File: src/rtl/dram_port_arbiter.sv
// Burst arbiter that shares one DRAM port between the core (M0) and a host loader (M1).
// Round-robin per burst by default; define DRAM_ARB_FIXED_PRIO_EN to make M0 always win ties.
module dram_port_arbiter #(
  parameter int AW     = 16,
  parameter int DW     = 16,
  parameter int RD_LAT = 1
) (
  input  logic          Clk1,
  input  logic          Reset,

  input  logic          M0_Req,
  input  logic          M0_Wr,
  input  logic [AW-1:0] M0_Addr,
  input  logic [3:0]    M0_Len,
  input  logic [DW-1:0] M0_WData,
  output logic          M0_Gnt,
  output logic          M0_WAck,
  output logic          M0_RValid,
  output logic [DW-1:0] M0_RData,
  output logic          M0_Done,

  input  logic          M1_Req,
  input  logic          M1_Wr,
  input  logic [AW-1:0] M1_Addr,
  input  logic [3:0]    M1_Len,
  input  logic [DW-1:0] M1_WData,
  output logic          M1_Gnt,
  output logic          M1_WAck,
  output logic          M1_RValid,
  output logic [DW-1:0] M1_RData,
  output logic          M1_Done,

  output logic [AW-1:0] Addr,
  output logic          RD,
  output logic          WR,
  output logic [DW-1:0] DataOut,
  input  logic [DW-1:0] DataIn,
  output logic          Busy
);

  // state | meaning
  // IDLE  | no burst owns the port; arbitrate pending requests
  // GRANT | Gnt pulse; latch base address, direction and length
  // ISSUE | one DRAM access per cycle, base + i
  // DRAIN | wait for outstanding read words (one cycle for writes); Done pulse
  typedef enum logic [1:0] {IDLE, GRANT, ISSUE, DRAIN} state_t;

  state_t        state, state_nxt;
  logic          sel;          // 0 = M0, 1 = M1
  logic          pick;
  logic          wr_q;
  logic [3:0]    cnt;
  logic [3:0]    ret_cnt;
  logic [AW-1:0] cur_addr;
  logic [AW-1:0] hold_addr;
  logic          rvalid_q;
  logic [DW-1:0] rdata_q;
  logic          issue_rd;
  logic          issue_wr;
  logic          capture;
  logic          done_pulse;
  logic          any_req;

  assign any_req = M0_Req | M1_Req;

`ifdef DRAM_ARB_FIXED_PRIO_EN
  assign pick = ~M0_Req;
`else
  logic last;   // requester served most recently

  always_comb begin
    pick = M1_Req;
    if (M0_Req && M1_Req) pick = ~last;
  end

  always_ff @(posedge Clk1 or negedge Reset) begin
    if (!Reset)              last <= 1'b1;
    else if (state == GRANT) last <= sel;
  end
`endif

  assign issue_rd   = (state == ISSUE) && !wr_q;
  assign issue_wr   = (state == ISSUE) && wr_q;
  assign done_pulse = (state == DRAIN) && (wr_q || (rvalid_q && ret_cnt == 4'd0));

  always_comb begin
    state_nxt = state;
    case (state)
      IDLE:    if (any_req) state_nxt = GRANT;
      GRANT:   state_nxt = ISSUE;
      ISSUE:   if (cnt == 4'd0) state_nxt = DRAIN;
      DRAIN:   if (done_pulse) state_nxt = IDLE;
      default: state_nxt = IDLE;
    endcase
  end

  // Read-return alignment: capture marks the cycle in which DataIn holds a valid word.
  generate
    if (RD_LAT == 0) begin : g_lat0
      assign capture = issue_rd;
    end else begin : g_latn
      logic [RD_LAT-1:0] rd_pipe;

      always_ff @(posedge Clk1 or negedge Reset) begin
        if (!Reset) begin
          rd_pipe <= '0;
        end else begin
          rd_pipe[0] <= issue_rd;
          for (int i = 1; i < RD_LAT; i++) rd_pipe[i] <= rd_pipe[i-1];
        end
      end

      assign capture = rd_pipe[RD_LAT-1];
    end
  endgenerate

  always_ff @(posedge Clk1 or negedge Reset) begin
    if (!Reset) begin
      state     <= IDLE;
      sel       <= 1'b0;
      wr_q      <= 1'b0;
      cnt       <= 4'd0;
      ret_cnt   <= 4'd0;
      cur_addr  <= '0;
      hold_addr <= '0;
      rvalid_q  <= 1'b0;
      rdata_q   <= '0;
    end else begin
      state    <= state_nxt;
      rvalid_q <= capture;
      if (capture) rdata_q <= DataIn;
      if (rvalid_q && ret_cnt != 4'd0) ret_cnt <= ret_cnt - 4'd1;

      if (state == IDLE && any_req) sel <= pick;

      if (state == GRANT) begin
        wr_q     <= sel ? M1_Wr   : M0_Wr;
        cur_addr <= sel ? M1_Addr : M0_Addr;
        cnt      <= sel ? M1_Len  : M0_Len;
        ret_cnt  <= sel ? M1_Len  : M0_Len;
      end

      if (state == ISSUE) begin
        cur_addr  <= cur_addr + AW'(1);
        hold_addr <= cur_addr;
        if (cnt != 4'd0) cnt <= cnt - 4'd1;
      end
    end
  end

  // Addr keeps showing the last issued address outside ISSUE.
  assign Addr    = (state == ISSUE) ? cur_addr : hold_addr;
  assign RD      = issue_rd;
  assign WR      = issue_wr;
  assign DataOut = issue_wr ? (sel ? M1_WData : M0_WData) : '0;
  assign Busy    = (state != IDLE);

  assign M0_Gnt    = (state == GRANT) && !sel;
  assign M1_Gnt    = (state == GRANT) &&  sel;
  assign M0_WAck   = issue_wr && !sel;
  assign M1_WAck   = issue_wr &&  sel;
  assign M0_RValid = rvalid_q && !sel;
  assign M1_RValid = rvalid_q &&  sel;
  assign M0_RData  = sel ? '0 : rdata_q;
  assign M1_RData  = sel ? rdata_q : '0;
  assign M0_Done   = done_pulse && !sel;
  assign M1_Done   = done_pulse &&  sel;

endmodule

File: config.mk
export PLATFORM = ihp-sg13g2
export DESIGN_NAME = dram_port_arbiter
export DESIGN_NICKNAME = d
export VERILOG_FILES = /design/src/rtl/dram_port_arbiter.sv
export SDC_FILE = /design/constraint.sdc
export NUM_CORES = 1
export LEC_CHECK = 0
export ABC_AREA = 0
export ABC_CLOCK_PERIOD_IN_PS = 2600
export BUFFER_PORTS_ARGS = -buffer_cell sg13g2_buf_2
export CAP_MARGIN = 20
export CORE_ASPECT_RATIO = 0.5
export CORE_MARGIN = 25
export CORE_UTILIZATION = 41
export CTS_CLUSTER_SIZE = 5
export DETAILED_ROUTE_END_ITERATION = 8
export PLACE_DENSITY = 0.69
export REMOVE_ABC_BUFFERS = 1
export SLEW_MARGIN = 15
export SYNTH_ARGS = -nofsm -noshare
export SYNTH_HDL_FRONTEND = slang
export SYNTH_SLANG_ARGS = --single-unit
File: constraint.sdc
create_clock -name Clk1 -period 2.6 [get_ports Clk1]
set_clock_uncertainty 0.1 [all_clocks]
set_input_delay 0 -clock Clk1 [delete_from_list [all_inputs] [get_ports Clk1]]
set_output_delay 0 -clock Clk1 [all_outputs]
set_load 0.05 [all_outputs]
==> results of run 1 <==
-- area by class of cell --
type                            count  area (sq um)  share of cell area
Timing Repair Buffer              270          2790               0.277
Clock inverter                      1          5.44            0.000540
Clock buffer                       17           749              0.0743
Sequential cell                    63          3090               0.306
Inverter                           11          59.9             0.00594
Multi-Input combinational cell    306          3390               0.336
-- Yosys cell counts --
| library cell | number |
|---|---|
| nor4_1 | 3 |
| and2_1 | 40 |
| nand2_1 | 27 |
| a22oi_1 | 2 |
| or4_1 | 2 |
| nand3_1 | 10 |
| or3_1 | 2 |
| dfrbpq_1 | 63 |
| xor2_1 | 2 |
| mux2_1 | 60 |
| a21o_1 | 3 |
| nor2_1 | 30 |
| nor4_2 | 4 |
| o21ai_1 | 29 |
| nand4_1 | 5 |
| a21oi_1 | 27 |
| nor3_1 | 11 |
| nand2b_1 | 11 |
| buf_1 | 22 |
| nor2b_1 | 24 |
| buf_8 | 2 |
| buf_2 | 7 |
| inv_1 | 11 |
| a221oi_1 | 1 |
| buf_4 | 3 |
| or2_1 | 2 |
| nand3b_1 | 1 |
| xnor2_1 | 10 |
-- metrics by stage --
step	instance area (sq um)	hold WS [ns]
6_report	10100	0.0151
5_1_grt	10100	0.0143
4_1_cts	10100	0.00524
3_5_place_dp	8380	0.0633
3_3_place_gp	8380	0.0616
2_1_floorplan	6540	-0.0213
-- logic make-up (layout without fill, tap and decap cells) --
kind of cell    after synthesis  after routing  share of synthesized area
flops                        63             63                      0.451
simple gates                172            172                      0.225
buf+inv                      45            299                     0.0546
mux                          60             60                      0.159
xor+xnor                     12             12                     0.0254
compound gates               62             62                     0.0850
-- power groups by stage --
stage                     Sequential (uW)  Clock [uW]  Combinational (uW)
after global routing                 2260        1320                3270
after floorplan                      2270           0                1970
after CTS                            2220        1270                3050
after global placement               2210           0                2850
after detailed placement             2220           0                2880
final                                2210        1260                3040
-- flip-flops by register name, indices dropped and copies added (netlist names) --
name,count
cur_addr,16
hold_addr,16
rdata_q,16
cnt,4
ret_cnt,4
state,2
capture,1
last,1
rvalid_q,1
sel,1
wr_q,1
-- critical path, cell delays in order, from the launching register on --
cell and delay, ns:
dfrbpq_1 0.31, buf_1 0.24, buf_1 0.18, buf_1 0.17, buf_1 0.15, buf_1 0.13, and2_1 0.12, buf_2 0.15
-- worst paths after layout --
path / to / depth (start not counted) / slack (ns) / start
min: cur_addr[10] / 5 / 0.02 / M1_Addr[10]
max: M1_RData[2] / 7 / 0.75 / sel
max in group asynchronous: cnt[1] / 5 / 1.52 / Reset
min in group asynchronous: rdata_q[15] / 2 / 0.16 / Reset
max reg2reg: cur_addr[13] / 7 / 0.82 / sel
min reg2reg: hold_addr[4] / 2 / 0.19 / hold_addr[4]
-- metal layers --
layer | global-route usage | routed length, um
Metal3 | 0.104 | 7210
Metal4 | 0.00542 | 814
Metal5 | 0 | 0
Metal2 | 0.200 | 10600
-- what timing repair did --
item,in CTS,in global routing
hold buffers,58,0
endpoints found under the hold margin,48,0
setup endpoints to repair,0,0
==> metrics.yaml, run 1 <==
synth:
  synthCells: 414
  syn_area_per_cell_sq_um: 16.5
  yosysTopAreaCell: "dfrbpq_1"
  yosysSeqAreaShare: 0.451
  synthesis.area_sq_um: 6850
  synthDistinctLibCells: 28
  yosysTopAreaCellShare: 0.451
  synth_warnings: 1
  synth_seq_cells: 63
  synth_area_leaders: "dfrbpq_1 45%, mux2_1 16%, and2_1 5.3%"
clock_network:
  cts_tree: "done"
  clk_latency_ns: 0.29
  cts_buffer_depth: 2
  cts_setup_buffers: 0
  clk_pin_slew_worst_paths_ns: 0.03
  cts_buffers: 17
  htreeDepth: 4
  cts_root_buffer: "buf_8"
  cts_resized: 0
  cts.sinks: 63
timing:
  hold_viol: 0
  worst_slack_ns: 0.755
  relSlewSlack: 0.854
  fmax_mhz: 542
  slew_violations: 0
  period_needed_ns: 1.85
  rsz0062_at_grt: "no"
  setup_violations: 0
  drv_fanout: 1
  min_period_over_period: 0.710
  tns_ns: 0
  tightest_slew_ns: 0.367
place:
  routabilityCongestion: 0.590
  post-place-cells: 592
  dpl.hpwl_um: 14500
  pre_cts_ws_ns: 1.11
  port_buffers: 168
floorplanning:
  die-width_um: 233
  tapCellCount: 0
  core_sq_um: 15800
  rows: 23
  die-area_sq_um: 32900
  pin_count: 169
  die_y_um: 141
  initial_core_util: 0.433
detailed_routing:
  num_vias: 3680
  antenna_left: 0
  via_per_inst: 5.51
  wire_per_inst_um: 27.8
  wl_um: 18600
  first_pass_iters: 4
  drt_iter0_markers: 216
  drc_errors: 0
layout:
  fill_cells: 759
  nNetsFinal: 763
  final_common_cell: "buf_2"
  stdcell_count: 668
  fin_util: 0.637
  syn_to_final_growth_pct: 47.2
  layout_common_cells: "169 x buf_2, 63 x dfrbpq_1, 60 x mux2_1"
  antenna_cells: 0
  final_layout_size_suffix_gt1_frac: 0.284
global_route:
  first_global_vias: 3774
  grt_max_degree: 17
  gr-total-overflow: 0
  antenna_found_initial: 0
  grt_usage: 0.0741
  grt_first_pass_wirelength_um: 27000
power_and_ir_drop:
  combPwrFrac: 0.466
  p_clk_frac: 0.193
  cellLeakagePower_uw: 0.454
  pwr-share-seq: 0.340
  p_int_uw: 4110
  finalPower_uw: 6510
  power.switching_uw: 2400
  powerDensity_nw_per_um2: 646
  netSwitchingFraction: 0.368
  vdd_ir_drop_max_v: 0.00762
outcome:
  violations: "max-fanout violations"
  status: "complete, but fails checks"
job:
  cap_violations: 0
hold_path:
  hold_path_class: "in -> reg"
critical_path:
  cp.arrival_ns: 1.75
  crit_fanout: 8
  required_ns: 2.50
  cp-start-kind: "flip-flop"
  worstSetupEndpointType: "primary output"
  path_class: "reg -> out"
No activity file was read; power rests on OpenSTA's default activity.
==> run 2: changes to the inputs <==
--- a/config.mk
+++ b/config.mk
@@ -6,7 +6,7 @@
 export NUM_CORES = 1
 export LEC_CHECK = 0
 export ABC_AREA = 0
-export ABC_CLOCK_PERIOD_IN_PS = 2600
+export ABC_CLOCK_PERIOD_IN_PS = 1700
 export BUFFER_PORTS_ARGS = -buffer_cell sg13g2_buf_2
 export CAP_MARGIN = 20
 export CORE_ASPECT_RATIO = 0.5
==> constraint.sdc (replaced) <==
create_clock -name Clk1 -period 1.7 [get_ports Clk1]
set_clock_uncertainty 0.1 [all_clocks]
set_input_delay 0 -clock Clk1 [delete_from_list [all_inputs] [get_ports Clk1]]
set_output_delay 0 -clock Clk1 [all_outputs]
set_load 0.05 [all_outputs]
==> metrics.yaml, run 2 (synthesized netlist as in run 1, its figures left out) <==
clock_network:
  cts_root_buffer: "buf_8"  # unchanged
  cts_buffer_depth: 2  # unchanged
  cts_setup_buffers: 0  # unchanged
  cts.sinks: 63  # unchanged
  cts_buffers: 17  # unchanged
  htreeDepth: 4  # unchanged
  cts_tree: "done"  # unchanged
  clk_latency_ns: 0.29  # about the same
  clk_pin_slew_worst_paths_ns: 0.03  # about the same
floorplanning:
  pin_count: 169  # unchanged
  core_sq_um: 15800  # unchanged
  tapCellCount: 0  # unchanged
  die-width_um: 233  # unchanged
  rows: 23  # unchanged
  die-area_sq_um: 32900  # unchanged
  die_y_um: 141  # unchanged
  initial_core_util: 0.433  # unchanged
hold_path:
  hold_path_class: "in -> reg"  # unchanged
timing:
  tightest_slew_ns: 0.292  # was 0.367 ns
  relSlewSlack: 0.883  # was 0.854
  slew_violations: 0  # unchanged
  tns_ns: 0  # unchanged
  worst_slack_ns: 0.0942  # was 0.755 ns
  fmax_mhz: 623
  period_needed_ns: 1.61
  setup_violations: 0  # unchanged
  rsz0062_at_grt: "yes"  # was no
  hold_viol: 0  # unchanged
  min_period_over_period: 0.945
  hold-worst-slack_ns: 0.0230  # was 0.0151 ns
  drv_fanout: 1  # unchanged
detailed_routing:
  drt_iter0_markers: 220  # was 216
  dr_wl_metal4_um: 146  # was 814 um
  drc_errors: 0  # unchanged
  first_pass_iters: 4  # unchanged
  wl_um: 17900  # was 18,600 um
  metal2_length_um: 10600  # about the same
  num_vias: 3660  # was 3,680
  wire_per_inst_um: 26.4  # was 27.8 um
  via_per_inst: 5.40  # was 5.51
  antenna_left: 0  # unchanged
  route.metal3.wl_um: 7120  # was 7210 um
critical_path:
  r2r-end: "cnt[1]"  # was cur_addr[13]
  worstSetupEndpointType: "flip-flop"  # was primary output
  critPathCapture: "cnt[1]"  # was M1_RData[2]
  slowest_delay_ns: 0.44  # was 0.31 ns
  r2r_cells: 7  # unchanged
  path_class: "reg -> reg"  # was reg -> out
  cp.arrival_ns: 1.66  # was 1.75 ns
  startpoint: "state[1]"  # was sel
  reg2reg_from: "state[1]"  # was sel
  required_ns: 1.76  # was 2.50 ns
  reg2reg_slack_ns: 0.09  # was 0.82 ns
  worstPathCellList: "buf_1 > buf_1 > nor2b_1 > nand3_1 > dlygate4sd3_1 > a21oi_1 > a21oi_1"  # was buf_1 > buf_1 > buf_1 > buf_1 > buf_1 > and2_1 > buf_2
  cp-start-kind: "flip-flop"  # unchanged
  crit_fanout: 7  # was 8
  crit_path_top_delay_cell: "dlygate4sd3_1"  # was dfrbpq_1
place:
  detailed_place.area_sq_um: 8460  # was 8380 sq um
  port_buffers: 168  # unchanged
  pre_cts_ws_ns: 0.321  # was 1.11 ns
  routabilityCongestion: 0.585  # was 0.590
  dpl.hpwl_um: 14400  # was 14,500 um
layout:
  antenna_cells: 0  # unchanged
  final_layout_size_suffix_gt1_frac: 0.285  # was 0.284
  final_common_cell: "buf_2"  # unchanged
  nNetsFinal: 773  # was 763
  layout_common_cells: "170 x buf_2, 63 x dfrbpq_1, 60 x mux2_1"  # was 169 x buf_2, 63 x dfrbpq_1, 60 x mux2_1
  syn_to_final_growth_pct: 48.7  # was 47.2%
  top_regs: "cur_addr: 16 flops, hold_addr: 16 flops, rdata_q: 16 flops"  # unchanged
  final_cell_area_sq_um: 10200  # was 10,100 sq um
power_and_ir_drop:
  p_clk_frac: 0.193  # about the same
  finalPower_uw: 9990  # was 6510 uW
  vdd_ir_drop_max_v: 0.0112  # was 0.00762 V
  combPwrFrac: 0.469  # was 0.466
  p_int_uw: 6340  # was 4110 uW
  power.switching_uw: 3650  # was 2400 uW
  cellLeakagePower_uw: 0.440  # was 0.454 uW
  powerDensity_nw_per_um2: 981  # was 646 nW/um^2
  netSwitchingFraction: 0.365  # was 0.368
  pwr-share-seq: 0.338  # was 0.340
global_route:
  antenna_found_initial: 0  # unchanged
  grt_first_pass_wirelength_um: 26500  # was 27,000 um
  gr-total-overflow: 0  # unchanged
  grt_max_degree: 17  # unchanged
  grt_usage: 0.0714  # was 0.0741
  first_global_vias: 3860  # was 3,774
job:
  cap_violations: 0  # unchanged
outcome:
  violations: "max-fanout violations"  # unchanged
  status: "complete, but fails checks"  # unchanged
==> run 2: per-layer routing <==
metal | GRT usage | vias to the layer above | part of all wire
Metal5 | 0 | - | 0
Metal4 | 0 | 0 | 0.0082
Metal3 | 0.106 | 32 | 0.40
Metal2 | 0.190 | 1644 | 0.59
Metal1 | - | 1984 | -
==> run 2: per-stage QoR <==
| step | cells | utilization |
|---|---|---|
| 2_1_floorplan | 380 | - |
| 3_3_place_gp | 601 | 0.535 |
| 3_5_place_dp | 601 | 0.535 |
| 4_1_cts | 678 | 0.644 |
| 5_1_grt | 678 | 0.644 |
| 6_report | 678 | 0.644 |
==> run 2: area by class of cell <==
type,instances,area (sq um)
flip-flops and latches,63,3090
clock buffers,17,749
fillers,800,5630
repair buffers,280,2890
clock inverters,1,5.44
multi-input cells,306,3390
inverters,11,59.9
==> run 2: worst min path at each step <==
stage | start | end | slack [ns] | depth (start not counted)
finish | M1_Addr[6] | cur_addr[6] | 0.02 | 5
global route | M1_Addr[6] | cur_addr[6] | 0.03 | 5
CTS | M1_Addr[6] | cur_addr[6] | 0.002 | 5
detailed placement | M0_Req | sel | 0.07 | 2
global placement | M0_Req | sel | 0.06 | 2
floorplan | M0_Req | sel | -0.02 | 1
==> run 2: what timing repair did <==
action / CTS / global route
endpoints found under the setup margin: 0 / 13
endpoints found under the hold margin: 44 / 0
hold buffers: 59 / 0
gates resized for setup: 0 / 1
==> run 2: power groups by stage <==
stage	Clock, uW	Sequential (uW)	Combinational [uW]
global placement	0	3380	4420
CTS	1960	3380	4710
detailed placement	0	3390	4450
global route	2010	3450	5040
finish	1930	3380	4680
floorplan	0	3470	3010
==> run 2: critical path: cells and delay by family (launching register included) <==
family          cells  cell delay (ns)
compound gates      2             0.12
buf+inv             3             0.71
flops               1             0.20
simple gates        2             0.35
